--- src/rtl/axi_lite_pkg.sv ---
// rtl/axi_lite_pkg.sv - shared types and constants for the AXI4-Lite initiator
package axi_lite_pkg;

  typedef enum logic [1:0] {
    OKAY   = 2'b00,
    EXOKAY = 2'b01,
    SLVERR = 2'b10,
    DECERR = 2'b11
  } axi_resp_e;

  typedef enum logic [2:0] {
    IDLE,
    WR_REQ,
    WR_RESP,
    RD_REQ,
    RD_DATA,
    RSP
  } mst_state_e;

  localparam logic [2:0] PROT_DEFAULT = 3'b000;

endpackage

--- src/rtl/axi_lite_if.sv ---
// rtl/axi_lite_if.sv - AXI4-Lite bus bundle with master/slave views
interface axi_lite_if #(
  parameter int ADDR_WIDTH = 8,
  parameter int DATA_WIDTH = 32
);

  logic [ADDR_WIDTH-1:0]   awaddr;
  logic [2:0]              awprot;
  logic                    awvalid;
  logic                    awready;
  logic [DATA_WIDTH-1:0]   wdata;
  logic [DATA_WIDTH/8-1:0] wstrb;
  logic                    wvalid;
  logic                    wready;
  logic [1:0]              bresp;
  logic                    bvalid;
  logic                    bready;
  logic [ADDR_WIDTH-1:0]   araddr;
  logic [2:0]              arprot;
  logic                    arvalid;
  logic                    arready;
  logic [DATA_WIDTH-1:0]   rdata;
  logic [1:0]              rresp;
  logic                    rvalid;
  logic                    rready;

  modport master (
    output awaddr, awprot, awvalid, input awready,
    output wdata, wstrb, wvalid, input wready,
    input bresp, bvalid, output bready,
    output araddr, arprot, arvalid, input arready,
    input rdata, rresp, rvalid, output rready
  );

  modport slave (
    input awaddr, awprot, awvalid, output awready,
    input wdata, wstrb, wvalid, output wready,
    output bresp, bvalid, input bready,
    input araddr, arprot, arvalid, output arready,
    output rdata, rresp, rvalid, input rready
  );

endinterface

--- src/rtl/axi_lite_watchdog.sv ---
// rtl/axi_lite_watchdog.sv - saturating stall counter with sticky timeout flag
module axi_lite_watchdog (
  input  logic        clk,
  input  logic        rst_n,
  input  logic        cnt_clr,
  input  logic        busy,
  input  logic        timeout_clr,
  input  logic [31:0] limit,
  output logic        timeout
);

  logic [31:0] cnt_q;
  logic        set_hit;

  // Widened compare so a saturated counter at the largest limit still reads as expired.
  assign set_hit = (limit != 32'd0) && busy &&
                   (({1'b0, cnt_q} + 33'd1) >= {1'b0, limit});

  // Count stalled cycles, holding at the limit instead of wrapping.
  always_ff @(posedge clk or negedge rst_n) begin
    if (!rst_n) begin
      cnt_q <= 32'd0;
    end else if (cnt_clr) begin
      cnt_q <= 32'd0;
    end else if (busy && (cnt_q < limit)) begin
      cnt_q <= cnt_q + 32'd1;
    end
  end

  // Sticky flag; a still-expired counter overrides a clear request.
  always_ff @(posedge clk or negedge rst_n) begin
    if (!rst_n) begin
      timeout <= 1'b0;
    end else if (set_hit) begin
      timeout <= 1'b1;
    end else if (timeout_clr) begin
      timeout <= 1'b0;
    end
  end

endmodule

--- src/rtl/axi_lite_master.sv ---
// rtl/axi_lite_master.sv - single-outstanding AXI4-Lite initiator with watchdog
module axi_lite_master
  import axi_lite_pkg::*;
#(
  parameter int ADDR_WIDTH     = 8,
  parameter int DATA_WIDTH     = 32,
  parameter int TIMEOUT_CYCLES = 1024
) (
  input  logic                    clk,
  input  logic                    rst_n,
  input  logic                    cmd_valid,
  output logic                    cmd_ready,
  input  logic                    cmd_write,
  input  logic [ADDR_WIDTH-1:0]   cmd_addr,
  input  logic [DATA_WIDTH-1:0]   cmd_wdata,
  input  logic [DATA_WIDTH/8-1:0] cmd_wstrb,
  output logic                    rsp_valid,
  input  logic                    rsp_ready,
  output logic                    rsp_write,
  output logic [DATA_WIDTH-1:0]   rsp_rdata,
  output logic [1:0]              rsp_resp,
  output logic                    busy,
  output logic                    axi_timeout,
  input  logic                    timeout_clr,
  axi_lite_if.master              m_axi
);

  mst_state_e              state_q, state_d;
  logic                    aw_done_q, aw_done_d;
  logic                    w_done_q, w_done_d;
  logic                    alive_q;
  logic                    accept, cap_b, cap_r;
  logic                    wd_busy;
  logic [ADDR_WIDTH-1:0]   addr_q;
  logic [DATA_WIDTH-1:0]   wdata_q;
  logic [DATA_WIDTH/8-1:0] wstrb_q;
  logic [DATA_WIDTH-1:0]   rdata_q;
  axi_resp_e               resp_q;
  logic                    rsp_write_q;

  // alive_q keeps cmd_ready low while reset is held and for the first edge after it.
  assign cmd_ready = alive_q && (state_q == IDLE);
  assign busy      = (state_q != IDLE);
  assign rsp_valid = (state_q == RSP);
  assign rsp_write = rsp_write_q;
  assign rsp_rdata = rdata_q;
  assign rsp_resp  = resp_q;

  // Every bus output comes from state or a register, never from cmd_* directly.
  assign m_axi.awaddr  = addr_q;
  assign m_axi.awprot  = PROT_DEFAULT;
  assign m_axi.awvalid = (state_q == WR_REQ) && !aw_done_q;
  assign m_axi.wdata   = wdata_q;
  assign m_axi.wstrb   = wstrb_q;
  assign m_axi.wvalid  = (state_q == WR_REQ) && !w_done_q;
  assign m_axi.bready  = (state_q == WR_RESP);
  assign m_axi.araddr  = addr_q;
  assign m_axi.arprot  = PROT_DEFAULT;
  assign m_axi.arvalid = (state_q == RD_REQ);
  assign m_axi.rready  = (state_q == RD_DATA);

  // Next-state and capture strobes; AW and W are tracked independently.
  always_comb begin
    state_d   = state_q;
    aw_done_d = aw_done_q;
    w_done_d  = w_done_q;
    accept    = 1'b0;
    cap_b     = 1'b0;
    cap_r     = 1'b0;
    case (state_q)
      IDLE: begin
        if (cmd_valid && cmd_ready) begin
          accept    = 1'b1;
          aw_done_d = 1'b0;
          w_done_d  = 1'b0;
          state_d   = cmd_write ? WR_REQ : RD_REQ;
        end
      end
      WR_REQ: begin
        aw_done_d = aw_done_q | m_axi.awready;
        w_done_d  = w_done_q | m_axi.wready;
        if (aw_done_d && w_done_d) begin
          state_d = WR_RESP;
        end
      end
      WR_RESP: begin
        if (m_axi.bvalid) begin
          cap_b   = 1'b1;
          state_d = RSP;
        end
      end
      RD_REQ: begin
        if (m_axi.arready) begin
          state_d = RD_DATA;
        end
      end
      RD_DATA: begin
        if (m_axi.rvalid) begin
          cap_r   = 1'b1;
          state_d = RSP;
        end
      end
      RSP: begin
        if (rsp_ready) begin
          state_d = IDLE;
        end
      end
      default: state_d = IDLE;
    endcase
  end

  // FSM state and handshake bookkeeping.
  always_ff @(posedge clk or negedge rst_n) begin
    if (!rst_n) begin
      state_q   <= IDLE;
      aw_done_q <= 1'b0;
      w_done_q  <= 1'b0;
      alive_q   <= 1'b0;
    end else begin
      state_q   <= state_d;
      aw_done_q <= aw_done_d;
      w_done_q  <= w_done_d;
      alive_q   <= 1'b1;
    end
  end

  // Command latch and response capture.
  always_ff @(posedge clk or negedge rst_n) begin
    if (!rst_n) begin
      addr_q      <= '0;
      wdata_q     <= '0;
      wstrb_q     <= '0;
      rdata_q     <= '0;
      resp_q      <= OKAY;
      rsp_write_q <= 1'b0;
    end else begin
      if (accept) begin
        addr_q  <= cmd_addr;
        wdata_q <= cmd_wdata;
        wstrb_q <= cmd_wstrb;
      end
      if (cap_b) begin
        rdata_q     <= '0;
        resp_q      <= axi_resp_e'(m_axi.bresp);
        rsp_write_q <= 1'b1;
      end else if (cap_r) begin
        rdata_q     <= m_axi.rdata;
        resp_q      <= axi_resp_e'(m_axi.rresp);
        rsp_write_q <= 1'b0;
      end
    end
  end

  // Waiting on the requester in RSP is not a slave stall.
  assign wd_busy = busy && (state_q != RSP);

  axi_lite_watchdog u_watchdog (
    .clk         (clk),
    .rst_n       (rst_n),
    .cnt_clr     (accept),
    .busy        (wd_busy),
    .timeout_clr (timeout_clr),
    .limit       (32'(TIMEOUT_CYCLES)),
    .timeout     (axi_timeout)
  );

endmodule

--- src/flat_wrapper.sv ---
// flat-port wrapper written by rule: the top's interface ports become plain ports
module axi_lite_master_flat import axi_lite_pkg::*;
#(
  parameter int ADDR_WIDTH     = 8,
  parameter int DATA_WIDTH     = 32,
  parameter int TIMEOUT_CYCLES = 1024
)
  (clk, rst_n, cmd_valid, cmd_ready, cmd_write, cmd_addr, cmd_wdata, cmd_wstrb, rsp_valid, rsp_ready, rsp_write, rsp_rdata, rsp_resp, busy, axi_timeout, timeout_clr, m_axi_awaddr, m_axi_awprot, m_axi_awvalid, m_axi_awready, m_axi_wdata, m_axi_wstrb, m_axi_wvalid, m_axi_wready, m_axi_bresp, m_axi_bvalid, m_axi_bready, m_axi_araddr, m_axi_arprot, m_axi_arvalid, m_axi_arready, m_axi_rdata, m_axi_rresp, m_axi_rvalid, m_axi_rready);
  axi_lite_if #(.ADDR_WIDTH(ADDR_WIDTH), .DATA_WIDTH(DATA_WIDTH)) m_axi_i ();
  input  logic clk;
  input  logic rst_n;
  input  logic cmd_valid;
  output logic cmd_ready;
  input  logic cmd_write;
  input  logic [ADDR_WIDTH-1:0] cmd_addr;
  input  logic [DATA_WIDTH-1:0] cmd_wdata;
  input  logic [DATA_WIDTH/8-1:0] cmd_wstrb;
  output logic rsp_valid;
  input  logic rsp_ready;
  output logic rsp_write;
  output logic [DATA_WIDTH-1:0] rsp_rdata;
  output logic [1:0] rsp_resp;
  output logic busy;
  output logic axi_timeout;
  input  logic timeout_clr;
  output wire logic [$bits(m_axi_i.awaddr)-1:0] m_axi_awaddr;
  output wire logic [$bits(m_axi_i.awprot)-1:0] m_axi_awprot;
  output wire logic [$bits(m_axi_i.awvalid)-1:0] m_axi_awvalid;
  input wire logic [$bits(m_axi_i.awready)-1:0] m_axi_awready;
  output wire logic [$bits(m_axi_i.wdata)-1:0] m_axi_wdata;
  output wire logic [$bits(m_axi_i.wstrb)-1:0] m_axi_wstrb;
  output wire logic [$bits(m_axi_i.wvalid)-1:0] m_axi_wvalid;
  input wire logic [$bits(m_axi_i.wready)-1:0] m_axi_wready;
  input wire logic [$bits(m_axi_i.bresp)-1:0] m_axi_bresp;
  input wire logic [$bits(m_axi_i.bvalid)-1:0] m_axi_bvalid;
  output wire logic [$bits(m_axi_i.bready)-1:0] m_axi_bready;
  output wire logic [$bits(m_axi_i.araddr)-1:0] m_axi_araddr;
  output wire logic [$bits(m_axi_i.arprot)-1:0] m_axi_arprot;
  output wire logic [$bits(m_axi_i.arvalid)-1:0] m_axi_arvalid;
  input wire logic [$bits(m_axi_i.arready)-1:0] m_axi_arready;
  input wire logic [$bits(m_axi_i.rdata)-1:0] m_axi_rdata;
  input wire logic [$bits(m_axi_i.rresp)-1:0] m_axi_rresp;
  input wire logic [$bits(m_axi_i.rvalid)-1:0] m_axi_rvalid;
  output wire logic [$bits(m_axi_i.rready)-1:0] m_axi_rready;
  assign m_axi_awaddr = m_axi_i.awaddr;
  assign m_axi_awprot = m_axi_i.awprot;
  assign m_axi_awvalid = m_axi_i.awvalid;
  assign m_axi_i.awready = m_axi_awready;
  assign m_axi_wdata = m_axi_i.wdata;
  assign m_axi_wstrb = m_axi_i.wstrb;
  assign m_axi_wvalid = m_axi_i.wvalid;
  assign m_axi_i.wready = m_axi_wready;
  assign m_axi_i.bresp = m_axi_bresp;
  assign m_axi_i.bvalid = m_axi_bvalid;
  assign m_axi_bready = m_axi_i.bready;
  assign m_axi_araddr = m_axi_i.araddr;
  assign m_axi_arprot = m_axi_i.arprot;
  assign m_axi_arvalid = m_axi_i.arvalid;
  assign m_axi_i.arready = m_axi_arready;
  assign m_axi_i.rdata = m_axi_rdata;
  assign m_axi_i.rresp = m_axi_rresp;
  assign m_axi_i.rvalid = m_axi_rvalid;
  assign m_axi_rready = m_axi_i.rready;
  axi_lite_master #(.ADDR_WIDTH(ADDR_WIDTH), .DATA_WIDTH(DATA_WIDTH), .TIMEOUT_CYCLES(TIMEOUT_CYCLES)) u_core (.clk(clk), .rst_n(rst_n), .cmd_valid(cmd_valid), .cmd_ready(cmd_ready), .cmd_write(cmd_write), .cmd_addr(cmd_addr), .cmd_wdata(cmd_wdata), .cmd_wstrb(cmd_wstrb), .rsp_valid(rsp_valid), .rsp_ready(rsp_ready), .rsp_write(rsp_write), .rsp_rdata(rsp_rdata), .rsp_resp(rsp_resp), .busy(busy), .axi_timeout(axi_timeout), .timeout_clr(timeout_clr), .m_axi(m_axi_i));
endmodule
--- config.mk ---
export PLATFORM = asap7
export DESIGN_NAME = axi_lite_master_flat
export DESIGN_NICKNAME = d
export VERILOG_FILES = /design/src/rtl/axi_lite_pkg.sv /design/src/rtl/axi_lite_if.sv /design/src/rtl/axi_lite_watchdog.sv /design/src/rtl/axi_lite_master.sv /design/src/flat_wrapper.sv
export SDC_FILE = /design/constraint.sdc
export NUM_CORES = 1
export LEC_CHECK = 0
export BUFFER_PORTS_ARGS = -buffer_cell BUFx3_ASAP7_75t_R
export CAP_MARGIN = 20
export CORE_ASPECT_RATIO = 1.4
export CORE_MARGIN = 2.5
export CORE_UTILIZATION = 54
export CORNER = BC
export CTS_BUF_LIST = BUFx4_ASAP7_75t_R BUFx8_ASAP7_75t_R
export CTS_CLUSTER_SIZE = 25
export DETAILED_ROUTE_END_ITERATION = 10
export GPL_TIMING_DRIVEN = 0
export HOLD_SLACK_MARGIN = 12.0
export PLACE_DENSITY = 0.95
export SYNTH_ARGS = -nofsm -noshare
export SYNTH_HDL_FRONTEND = slang
export SYNTH_SLANG_ARGS = --single-unit
--- constraint.sdc ---
# times in ps, capacitances in fF
create_clock -name clk -period 300 [get_ports clk]
set_clock_uncertainty 10 [all_clocks]
set_input_delay 75 -clock clk [delete_from_list [all_inputs] [get_ports clk]]
set_output_delay 75 -clock clk [all_outputs]
set_load 5 [all_outputs]
# Word-level counts from Yosys, hierarchy flattened
# Cells that the tools add are included.
# Widths: inputs -> output; s select.
# word_totals
ff_bits	118
latchBits	0
ram_bits	0
mem_bits_ro	0
output_inout_bits	102
mem_count	0
# classes
add_sub_neg	2
mul	0
div_mod_pow	0
magnitude_cmp	2
n_eq_ne	12
shift	0
mux	27
bitwise_logic	2
n_reduce_logical	18
# op_table
operator	n
$mux 32	4
$add 32x1->33 const B	1
$ge 33x11->1 const B	1
$add 32x1->32 const B	1
$lt 32x11->1 const B	1
$mux 3	6
$pmux 3 s6	1
$mux 1	11
$logic_and 1x1->1	8
$ne 2x2->1 const B	4
$reduce_bool 2->1	4
$eq 3x2->1 const B	2
$eq 3x3->1 const B	2
$mux 2	3
$reduce_and 6->1	1
$ne 2x1->1 const B	2
$pmux 1 s2	2
$eq 3x1->1 const B	1
$logic_not 3->1	1
$ne 3x3->1 const B	1
$reduce_bool 3->1	1
$logic_not 1->1	2
$or 1x1->1	2
$reduce_and 2->1	1

# Depth between registers and ports, before layout
# Gate-level depths: netlist (run 1).
# logic_depth
depth_word	6
ltp_mapped	8

# By module
# From an unflattened synthesis (run 1), not the netlist that was laid out.
# hier_totals
hier_cells	849
area_unflattened_um2	112.747
# by_module_without_submodules
mod	n_inst	cells_each	area_per_inst_um2	seq_area_each_um2
axi_lite_watchdog	1	476	57.722	12.510
axi_lite_master	1	373	55.025	32.222

# Least setup slack after synthesis (run 1)
# Ideal clock, no wire load.
# synth_path
kind	register to register
from	register u_core.u_watchdog.cnt_q[24]
to	register u_core.u_watchdog.cnt_q[6]
t_arrival_ps	243.8
required_time_ps	275.4
setup_slack_ps	31.6
path_stages_with_launch	8
path_buffers	0
cell_sequence	DFFASRHQNx1 -> AND4x1 -> AND5x1 -> NAND3x2 -> OR5x1 -> OR3x1 -> XOR2x2 -> AND2x2
# synth_between
elab_chain_len	3
# synth_rtl
item	line	source
from (decl)	axi_lite_watchdog.sv:12	logic [31:0] cnt_q;
from (signal assigned)	axi_lite_watchdog.sv:26	cnt_q <= cnt_q + 32'd1;
$lt 32x11->1	axi_lite_watchdog.sv:25	end else if (busy && (cnt_q < limit)) begin
$logic_and 1x1->1	axi_lite_watchdog.sv:25	
$reduce_bool 2->1 (no source line)	n/a	
# Every way passes these cells.
# A chain may end at the register's enable or synchronous reset.

# Worst setup path after layout (run 1)
# Same ends and word-level chain as after synthesis.

==> run metrics, run 1 <==
Vias per Instance=6.34; # diodes=0; I/O Pins=193; Critical Path, Cell by Cell=AND4x1 -> AND5x1 -> NAND3x2 -> OR5x1 -> OR3x1 -> XOR2x2 -> AND2x2; core area=144 µm²; Arrival @ worst endpoint=323 ps; Tmin final=291 ps; Die X=15.3 µm; max cap viols=0; FP Rows=52; Hold Crit Depth=2; Setup TNS Final=0 ps; Cell Pwr Density=29600 mW/mm²; RSZ-0062 raised after global routing=false; Clock Tree Root=BUFx4; IO buf count=186; CTS tree=done; crit path from=u_core.u_watchdog.cnt_q[24]$_DFFE_PN0P_; Final Non-Filler Cells=990; FFs w/ async S/R, synth=100%; Final Hold Fails=0; Syn Area/Cell=0.149 µm²; max-slew violations=0; crit-path max FO=10; Worst path slowest cell=DFFASRHQNx1; Iter 0 DRT Violations=199; PnR Total Power=3280 µW; Slew HR=73.3%; area growth from synthesis to layout=36.9%; CTS clk-pin slew, worst paths=14 ps; VDD IR max=12500 µV; element type at the critical path end=flop; prevailing post-synth register cell=DFFASRHQNx1; DP HPWL=1720 µm; Die Height=19.5 µm; leading cell type in the layout, fill and taps excluded=BUFx3; most frequent cells in the layout=187 x BUFx3, 119 x TIEHIx1, 118 x DFFASRHQNx1, 101 x INVx1, 57 x AO21x1; unique cell type count in the Yosys netlist=36; Synth Register Bits=118; First-pass DRT Iterations=4; r2r worst-path depth=7; first-pass GRT wire length=3280 µm; Crit Path Category=reg2reg; Final GP Congestion=0.566; setup violators final=0; vias in the first global route=6074; final wirelength=2160 µm; Crit path required time=332 ps; area leader, netlist=DFFASRHQNx1; placed instance count=958; Starting Density=56.1%; synthesized cell area=80.8 µm²; type of origin of the critical path=flop; CTS H-tree depth=4; average wire per standard cell=2.18 µm; Yosys top cell area share=55.3%; outcome=finished clean; CTS Buf Count=17; fmax=3440 MHz; pin count of the biggest net entering global routing=52; crit-path max cell delay=58 ps; Clock Latency Late Sink=57 ps; Clock Sink Count=118; DIE AREA=299 µm²; worst slew pin tran=85.3 ps; flop-to-flop setup slack=9 ps; via count=6273; CP endpoint=u_core.u_watchdog.cnt_q[6]$_DFFE_PN0P_; Final nets=964; cell count after synthesis=543; RR Endpoint=u_core.u_watchdog.cnt_q[6]$_DFFE_PN0P_; FF-to-FF Start=u_core.u_watchdog.cnt_q[24]$_DFFE_PN0P_; Clock Path Buffers=2; # DRC=0; leakage power=0.0541 µW; Yosys Warn Count=1; Final ANT Viol Nets=0; gr usage total=8.62%; final period utilization=97.0%; register area share after synthesis=55.3%; total grt overflow=0; Synth area leaders=DFFASRHQNx1 55%, AO21x1 6.2%, AND2x2 6.0%, INVx1 5.5%, AO32x1 4.9%; Hold WC Path Type=in2reg; proportion of layout cells with a drive suffix above 1=39.8%
-- repair_timing --
item | in CTS | in global routing
setup buffers | 0 | 0
hold buffers | 0 | 1
gates resized for setup | 1 | 0
hold endpoints to repair | 0 | 1
setup endpoints to repair | 1 | 1
pin swaps | 0 | 0
-- cell usage after synthesis, types with 3 or more instances --
cell type    count
DFFASRHQNx1    118
INVx1          101
AO21x1          57
AND2x2          55
BUFx2           39
AO32x1          34
NOR2x1          28
AND3x1          16
OR3x1           13
OR4x1            9
NAND2x1          8
OAI21x1          8
XOR2x2           8
OR2x2            6
XNOR2x2          6
OR5x1            4
AND4x1           3
OA21x2           3
-- critical path: cells and delay by family (launching register included) --
family / cells / cell delay, ps
simple gates: 6 / 177
xor+xnor: 1 / 25
flops: 1 / 58
-- state kept, by name, summed over array words and instances (netlist names) --
register / count
u_core.rsp_rdata: 32
u_core.alive_q: 1
u_core.m_axi.wdata: 32
u_core.rsp_write: 1
u_core.u_watchdog.timeout: 1
u_core.m_axi.wstrb: 4
u_core.state_q: 3
u_core.rsp_resp: 2
u_core.m_axi.araddr: 8
u_core.w_done_q: 1
u_core.aw_done_q: 1
u_core.u_watchdog.cnt_q: 32
-- area by class of cell --
| class | instances | area (µm²) |
|---|---|---|
| clock buffers | 18 | 3.08 |
| flip-flops and latches | 118 | 44.7 |
| plain buffers | 40 | 3.00 |
| repair buffers | 189 | 17.0 |
| clock inverters | 14 | 1.41 |
| well taps | 104 | 3.03 |
| inverters | 101 | 4.42 |
| fillers | 603 | 33.4 |
| multi-input cells | 281 | 28.5 |
| tie cells | 125 | 5.47 |
-- logic make-up after synthesis --
kind of cell	after synthesis	synth area share, %
buf+inv	142	9.27
simple gates	151	17.3
xor+xnor	14	2.78
other cells	2	0.108
flops	118	55.3
compound gates	116	15.2
-- report_power, final --
group	internal [µW]	switching (µW)
logic	735	981
clock network	292	267
registers	889	113
-- stage by stage --
step / hold WS (ps) / util (%) / setup WS (ps) / cell area (µm²)
6_report: 19.7 / 76.8 / 9.07 / 111
5_1_grt: 17.4 / 76.8 / 5.12 / 111
4_1_cts: 15.3 / 76.8 / 2.85 / 111
3_5_place_dp: 28.3 / 73.7 / 16.2 / 106
3_3_place_gp: 28.1 / 73.2 / 17.9 / 106
2_1_floorplan: 26.9 / - / 31.6 / 86.2
-- layer usage --
| metal | wire [µm] | up-vias | track usage, % |
|---|---|---|---|
| M2 | 558 | 3299 | 14.2 |
| M1 | - | 2310 | - |
| M5 | 232 | 6 | 5.95 |
| M6 | 0 | 4 | 0 |
| M4 | 335 | 141 | 5.70 |
| M3 | 1030 | 513 | 16.8 |
| M7 | 1 | - | 0 |
-- how the worst min path moves through the flow --
stage	from	endpoint	slack, ps
after floorplan	u_core.rsp_write$_DFFE_PN0P_	u_core.rsp_write$_DFFE_PN0P_	27
after global placement	u_core.rsp_write$_DFFE_PN0P_	u_core.rsp_write$_DFFE_PN0P_	28
after detailed placement	u_core.rsp_write$_DFFE_PN0P_	u_core.rsp_write$_DFFE_PN0P_	28
after CTS	rst_n	u_core.m_axi.wdata[3]$_DFFE_PN0P_	15
after global routing	m_axi_rdata[4]	u_core.rsp_rdata[4]$_DFFE_PN0P_	17
final	m_axi_rdata[4]	u_core.rsp_rdata[4]$_DFFE_PN0P_	20
Note: power is estimated with default switching activity, not from simulation.
==> inputs of run 2 (changes only) <==
--- a/config.mk
+++ b/config.mk
@@ -17,6 +17,7 @@
 export GPL_TIMING_DRIVEN = 0
 export HOLD_SLACK_MARGIN = 12.0
 export PLACE_DENSITY = 0.95
+export RECOVER_POWER = 100
 export SYNTH_ARGS = -nofsm -noshare
 export SYNTH_HDL_FRONTEND = slang
 export SYNTH_SLANG_ARGS = --single-unit
==> run 2 against run 1 <==
Compared with the run above:
- sequential share of layout area is 0.69 points higher
- die area stayed put
- highest routed layer unchanged
- sequential power hardly changed
- clock power hardly changed
- critical path type unchanged
==> run metrics, run 2 (synthesis results as in run 1) <==
pin count of the biggest net entering global routing=52 (unchanged); min-delay src=m_axi_rdata[28]; Clock Sink Count=118 (unchanged); Starting Density=56.1% (unchanged); CTS Buf Count=17 (unchanged); VDD IR max=11900 µV (-4.8%); crit-path max FO=10 (unchanged); Final ANT Viol Nets=0 (unchanged); Crit Path Category=reg2reg; pre-CTS setup slack=16.2 ps (unchanged); fmax=3440 MHz (about the same); Clock Tree Root=BUFx4; Crit path required time=332 ps (about the same); Worst Hold End=u_core.rsp_rdata[28]$_DFFE_PN0P_; Hold Crit Depth=2 (unchanged); Clock Path Buffers=2 (unchanged); proportion of layout cells with a drive suffix above 1=39.7% (-0.11 points); RSZ-0062 raised after global routing=false; average wire per standard cell=2.18 µm (about the same); # DRC=0 (unchanged); FP Rows=52 (unchanged); CTS clk-pin slew, worst paths=14 ps (about the same); CTS H-tree depth=4 (unchanged); First-pass DRT Iterations=4 (unchanged); worst slew pin tran=176 ps (+90.6 ps); vias in the first global route=6074 (unchanged); max-slew violations=0 (unchanged); DP HPWL=1720 µm (unchanged); Vias per Instance=6.35 (+0.26%); outcome=finished clean; Final nets=964 (unchanged); DIE AREA=299 µm² (unchanged); Hold WC Path Type=in2reg; Final GP Congestion=0.566 (unchanged); most frequent cells in the layout=134 x BUFx2, 119 x TIEHIx1, 118 x DFFASRHQNx1, 101 x INVx1, 94 x BUFx3; total grt overflow=0 (unchanged); setup slack after layout=8.98 ps (-0.0890 ps); via count=6289 (+0.26%); Tmin final=291 ps (+0.0890 ps); Setup TNS Final=0 ps (unchanged); IO buf count=186 (unchanged); flop-to-flop setup slack=9 ps (about the same); final period utilization=97.0% (about the same); Cell Pwr Density=29200 mW/mm² (-1.4%); leading cell type in the layout, fill and taps excluded=BUFx2; FF-to-FF Start=u_core.u_watchdog.cnt_q[24]$_DFFE_PN0P_; max cap viols=0 (unchanged); CTS tree=done; leakage power=0.0514 µW (-5.0%); Die X=15.3 µm (unchanged); element type at the critical path end=flop; first-pass GRT wire length=3280 µm (unchanged); Clock Latency Late Sink=57 ps (about the same); area growth from synthesis to layout=34.6%; Final Hold Fails=0 (unchanged); # diodes=0 (unchanged); type of origin of the critical path=flop; I/O Pins=193 (unchanged); Iter 0 DRT Violations=211 (+6.0%); final wirelength=2160 µm (about the same); setup violators final=0 (unchanged); Die Height=19.5 µm (unchanged); RR Endpoint=u_core.u_watchdog.cnt_q[6]$_DFFE_PN0P_; core area=144 µm² (unchanged); r2r worst-path depth=7 (unchanged); Arrival @ worst endpoint=323 ps (about the same); gr usage total=8.62% (unchanged); Slew HR=45.0% (-28 points)
[run 2: per-layer routing]
metal,up-vias,share of wire [%],routed length [µm],track usage (%)
M5,6,10,218,5.95
M4,136,15,322,5.70
M3,519,48,1040,16.8
M7,-,0.046,1,0
M2,3314,27,573,14.2
M6,4,0,0,0
M1,2310,-,-,-
[run 2: how the worst max path moves through the flow]
stage | start | cells past startpoint | endpoint
global placement | u_core.u_watchdog.cnt_q[24]$_DFFE_PN0P_ | 7 | u_core.u_watchdog.cnt_q[6]$_DFFE_PN0P_
CTS | u_core.state_q[2]$_DFFE_PN0P_ | 5 | m_axi_rready
detailed placement | u_core.u_watchdog.cnt_q[24]$_DFFE_PN0P_ | 7 | u_core.u_watchdog.cnt_q[6]$_DFFE_PN0P_
global route | u_core.u_watchdog.cnt_q[24]$_DFFE_PN0P_ | 7 | u_core.u_watchdog.cnt_q[6]$_DFFE_PN0P_
finish | u_core.u_watchdog.cnt_q[24]$_DFFE_PN0P_ | 7 | u_core.u_watchdog.cnt_q[6]$_DFFE_PN0P_
floorplan | u_core.u_watchdog.cnt_q[24]$_DFFE_PN0P_ | 7 | u_core.u_watchdog.cnt_q[6]$_DFFE_PN0P_
[run 2: stage by stage]
stage | cell area (µm²) | power [µW] | cells | hold WS, ps | util, %
global placement | 106 | 2710 | 956 | 28.1 | 73.2
global route | 109 | 3270 | 990 | 17.4 | 75.5
finish | 109 | 3180 | 990 | 19.1 | 75.5
floorplan | 86.2 | 2180 | 666 | 26.9 | -
CTS | 111 | 3290 | 990 | 15.3 | 76.8
detailed placement | 106 | 2730 | 958 | 28.3 | 73.7
[run 2: timing repair]
item                                    CTS  global route
hold endpoints to repair                  0             1
endpoints found under the setup margin    1             1
gates resized for setup                   1             0
setup buffers                             0             0
hold buffers                              0             1
[run 2: cell type report]
class | count | area, µm²
tap | 104 | 3.03
clock buffer | 18 | 3.08
fill | 671 | 35.3
timing repair buffer | 189 | 15.1
clock inverter | 14 | 1.41
multi-input combinational | 281 | 28.5
tie | 125 | 5.47
sequential | 118 | 44.7
buffer | 40 | 3.00
inverter | 101 | 4.42
[run 2: worst max-delay path, cell delays in order (launching register included)]
cell         delay [ps]
DFFASRHQNx1          58
AND4x1               29
AND5x1               38
NAND3x2              19
OR5x1                52
OR3x1                26
XOR2x2               25
AND2x2               14
[run 2: power by group]
part	leakage (µW)	internal, µW	switching, µW
combinational	0.0348	642	970
clock	0.00356	293	268
sequential	0.0130	889	113
==> inputs of run 3 (changes only) <==
--- a/config.mk
+++ b/config.mk
@@ -7,16 +7,18 @@
 export LEC_CHECK = 0
 export BUFFER_PORTS_ARGS = -buffer_cell BUFx3_ASAP7_75t_R
 export CAP_MARGIN = 20
+export CELL_PAD_IN_SITES_DETAIL_PLACEMENT = 1
+export CELL_PAD_IN_SITES_GLOBAL_PLACEMENT = 1
 export CORE_ASPECT_RATIO = 1.4
 export CORE_MARGIN = 2.5
-export CORE_UTILIZATION = 54
+export CORE_UTILIZATION = 42
 export CORNER = BC
 export CTS_BUF_LIST = BUFx4_ASAP7_75t_R BUFx8_ASAP7_75t_R
 export CTS_CLUSTER_SIZE = 25
 export DETAILED_ROUTE_END_ITERATION = 10
 export GPL_TIMING_DRIVEN = 0
 export HOLD_SLACK_MARGIN = 12.0
-export PLACE_DENSITY = 0.95
+export PLACE_DENSITY = 0.94
 export RECOVER_POWER = 100
 export SYNTH_ARGS = -nofsm -noshare
 export SYNTH_HDL_FRONTEND = slang
==> run 3 against run 2 <==
Compared with the run above:
- final cell count grew 1.4%
- routed wire length grew 5.0%
- first-iteration DRC count grew 16%
- non-clock buffer count shrank 1
- via count shrank 1.2%
- final area is essentially flat
- sequential power is essentially flat
- sequential share of layout area is essentially flat
- combinational power is essentially flat
==> run metrics, run 3 (synthesis results as in run 1) <==
Iter 0 DRT Violations=244 (+16%); proportion of layout cells with a drive suffix above 1=39.7% (about the same); Crit path required time=333 ps (+2 ps); multi-input logic area=28.5 µm² (about the same); Slew HR=50.1% (+5.0 points); Die Height=21.4 µm (+9.9%); Clock Path Buffers=2 (unchanged); vias in the first global route=6226 (+2.5%); CTS Buf Count=17 (unchanged); I/O Pins=193 (unchanged); Reg area=44.7 µm² (unchanged); Final ANT Viol Nets=0 (unchanged); type of origin of the critical path=flop; crit-path max cell delay=58 ps (about the same); PnR Total Power=3160 µW (-0.58%); M4 routed WL=285 µm (-11%); Clock Sink Count=118 (unchanged); switching power total=1350 µW (-0.39%); Final GP Congestion=0.547 (-3.3%); # DRC=0 (unchanged); sequential fraction of design power=31.7% (about the same); WL M2=663 µm (+16%); Clock Tree Root=BUFx4; worst slew pin tran=160 ps (-16.1 ps); placed instance count=974 (+1.7%); leading cell type in the layout, fill and taps excluded=BUFx2; average wire per standard cell=2.25 µm (+3.5%); DP HPWL=1830 µm (+6.5%); outcome=finished clean; CTS H-tree depth=4 (unchanged); Starting Density=42.8% (-13 points); FP Rows=60 (+15%); Int Pwr=1810 µW (-0.73%); Top delay family on crit path=simple AND/OR/NAND/NOR gates; core area=189 µm² (+31%); # diodes=0 (unchanged); Vias per Instance=6.19 (-2.6%); max-slew violations=0 (unchanged); element type at the critical path end=flop; Filler cells=1427 (+110%); leakage power=0.0512 µW (-0.26%); first-pass GRT wire length=3430 µm (+4.6%); First-pass DRT Iterations=4 (unchanged); Die X=16.7 µm (+9.0%); CTS tree=done; Setup TNS Final=0 ps (unchanged); M3 wire len=1090 µm (+4.4%); Cell Pwr Density=29000 mW/mm² (-0.64%); Final Hold Fails=0 (unchanged); max cap viols=0 (unchanged); Hold WC Path Type=in2reg; final wirelength=2260 µm (+5.0%); IO buf count=186 (unchanged); RSZ-0062 raised after global routing=false; total grt overflow=0 (unchanged); via count=6215 (-1.2%); pin count of the biggest net entering global routing=46 (-12%); Tmin final=288 ps (-2.79 ps); Worst path slowest cell=DFFASRHQNx1; Switching Share=42.7% (+0.084 points); CTS clk-pin slew, worst paths=14 ps (about the same); share of total power in the clock network=17.3% (-0.4 points); crit-path max FO=10 (unchanged); area growth from synthesis to layout=34.7% (about the same); final period utilization=96.1% (-0.93 points); Critical Path, Cell by Cell=AND4x1 -> AND5x1 -> NAND3x2 -> OR5x1 -> OR3x1 -> XOR2x2 -> AND2x2; gr usage total=7.63% (-0.99 points); most frequent cells in the layout=133 x BUFx2, 119 x TIEHIx1, 118 x DFFASRHQNx1, 101 x INVx1, 94 x BUFx3; DIE AREA=358 µm² (+20%); fmax=3470 MHz (+0.97%); Clock Latency Late Sink=58 ps (about the same); setup violators final=0 (unchanged); Final nets=963 (-0.10%); Arrival @ worst endpoint=322 ps (about the same); VDD IR max=6980 µV (-41%); Crit Path Category=reg2reg; Final Non-Filler Cells=1004 (+1.4%); crit path buf inv count=0 (unchanged); Gate power share=51.0% (+0.2 points)
-- run 3: worst paths after layout --
kind / slack, ps / cells past startpoint / start / endpoint
worst max-delay path: 12 / 7 / u_core.u_watchdog.cnt_q[24]$_DFFE_PN0P_ / u_core.u_watchdog.cnt_q[6]$_DFFE_PN0P_
worst min-delay path: 19 / 2 / m_axi_rdata[8] / u_core.rsp_rdata[8]$_DFFE_PN0P_
worst max register to register: 12 / 7 / u_core.u_watchdog.cnt_q[24]$_DFFE_PN0P_ / u_core.u_watchdog.cnt_q[6]$_DFFE_PN0P_
worst min register to register: 29 / 1 / u_core.rsp_write$_DFFE_PN0P_ / u_core.rsp_write$_DFFE_PN0P_
max in group asynchronous: 141 / 2 / rst_n / u_core.m_axi.wdata[18]$_DFFE_PN0P_
min in group asynchronous: 23 / 1 / rst_n / u_core.u_watchdog.cnt_q[26]$_DFFE_PN0P_
-- run 3: layout make-up --
| class | instances | area share (%) |
|---|---|---|
| sequential | 118 | 41.1 |
| buffer | 40 | 2.76 |
| multi-input combinational | 281 | 26.2 |
| clock buffer | 17 | 2.67 |
| tap | 120 | 3.21 |
| timing repair buffer | 188 | 13.8 |
| clock inverter | 14 | 1.14 |
| tie | 125 | 5.02 |
| inverter | 101 | 4.06 |
-- run 3: layer usage --
| metal | part of all wire (%) | vias up | global-route usage (%) |
|---|---|---|---|
| M1 | - | 2307 | - |
| M2 | 29 | 3375 | 12.8 |
| M3 | 48 | 408 | 15.3 |
| M4 | 13 | 125 | 4.82 |
| M5 | 10 | 0 | 4.83 |
| M6 | 0 | 0 | 0 |
| M7 | 0 | - | 0 |
-- run 3: metrics by stage --
stage          hold slack [ps]  setup slack, ps  cell area [µm²]  util (%)
2_1_floorplan             26.9             31.6             86.2         -
3_3_place_gp              28.9             17.5              106      56.1
3_5_place_dp              28.8             16.5              107      56.4
4_1_cts                   16.2            0.332              111      58.6
5_1_grt                   15.5             4.09              109      57.6
6_report                  19.3             11.8              109      57.6
-- run 3: worst register-to-register path, stage by stage, from the launching register on --
cell and delay [ps]:
DFFASRHQNx1 58, AND4x1 29, AND5x1 39, NAND3x2 19, OR5x1 53, OR3x1 27, XOR2x2 25, AND2x2 14
-- run 3: power by group through the flow --
stage                     Combinational [µW]  Clock [µW]  Sequential (µW)
final                                   1610         546             1000
after global routing                    1680         571             1010
after CTS                               1740         551             1000
after detailed placement                1730           0             1010
after global placement                  1710           0             1010
after floorplan                         1180           0              998
-- run 3: repair_timing --
item	CTS	global route
hold endpoints to repair	0	0
endpoints found under the setup margin	1	3
hold buffers	0	0
setup buffers	0	0
resized for setup	1	1
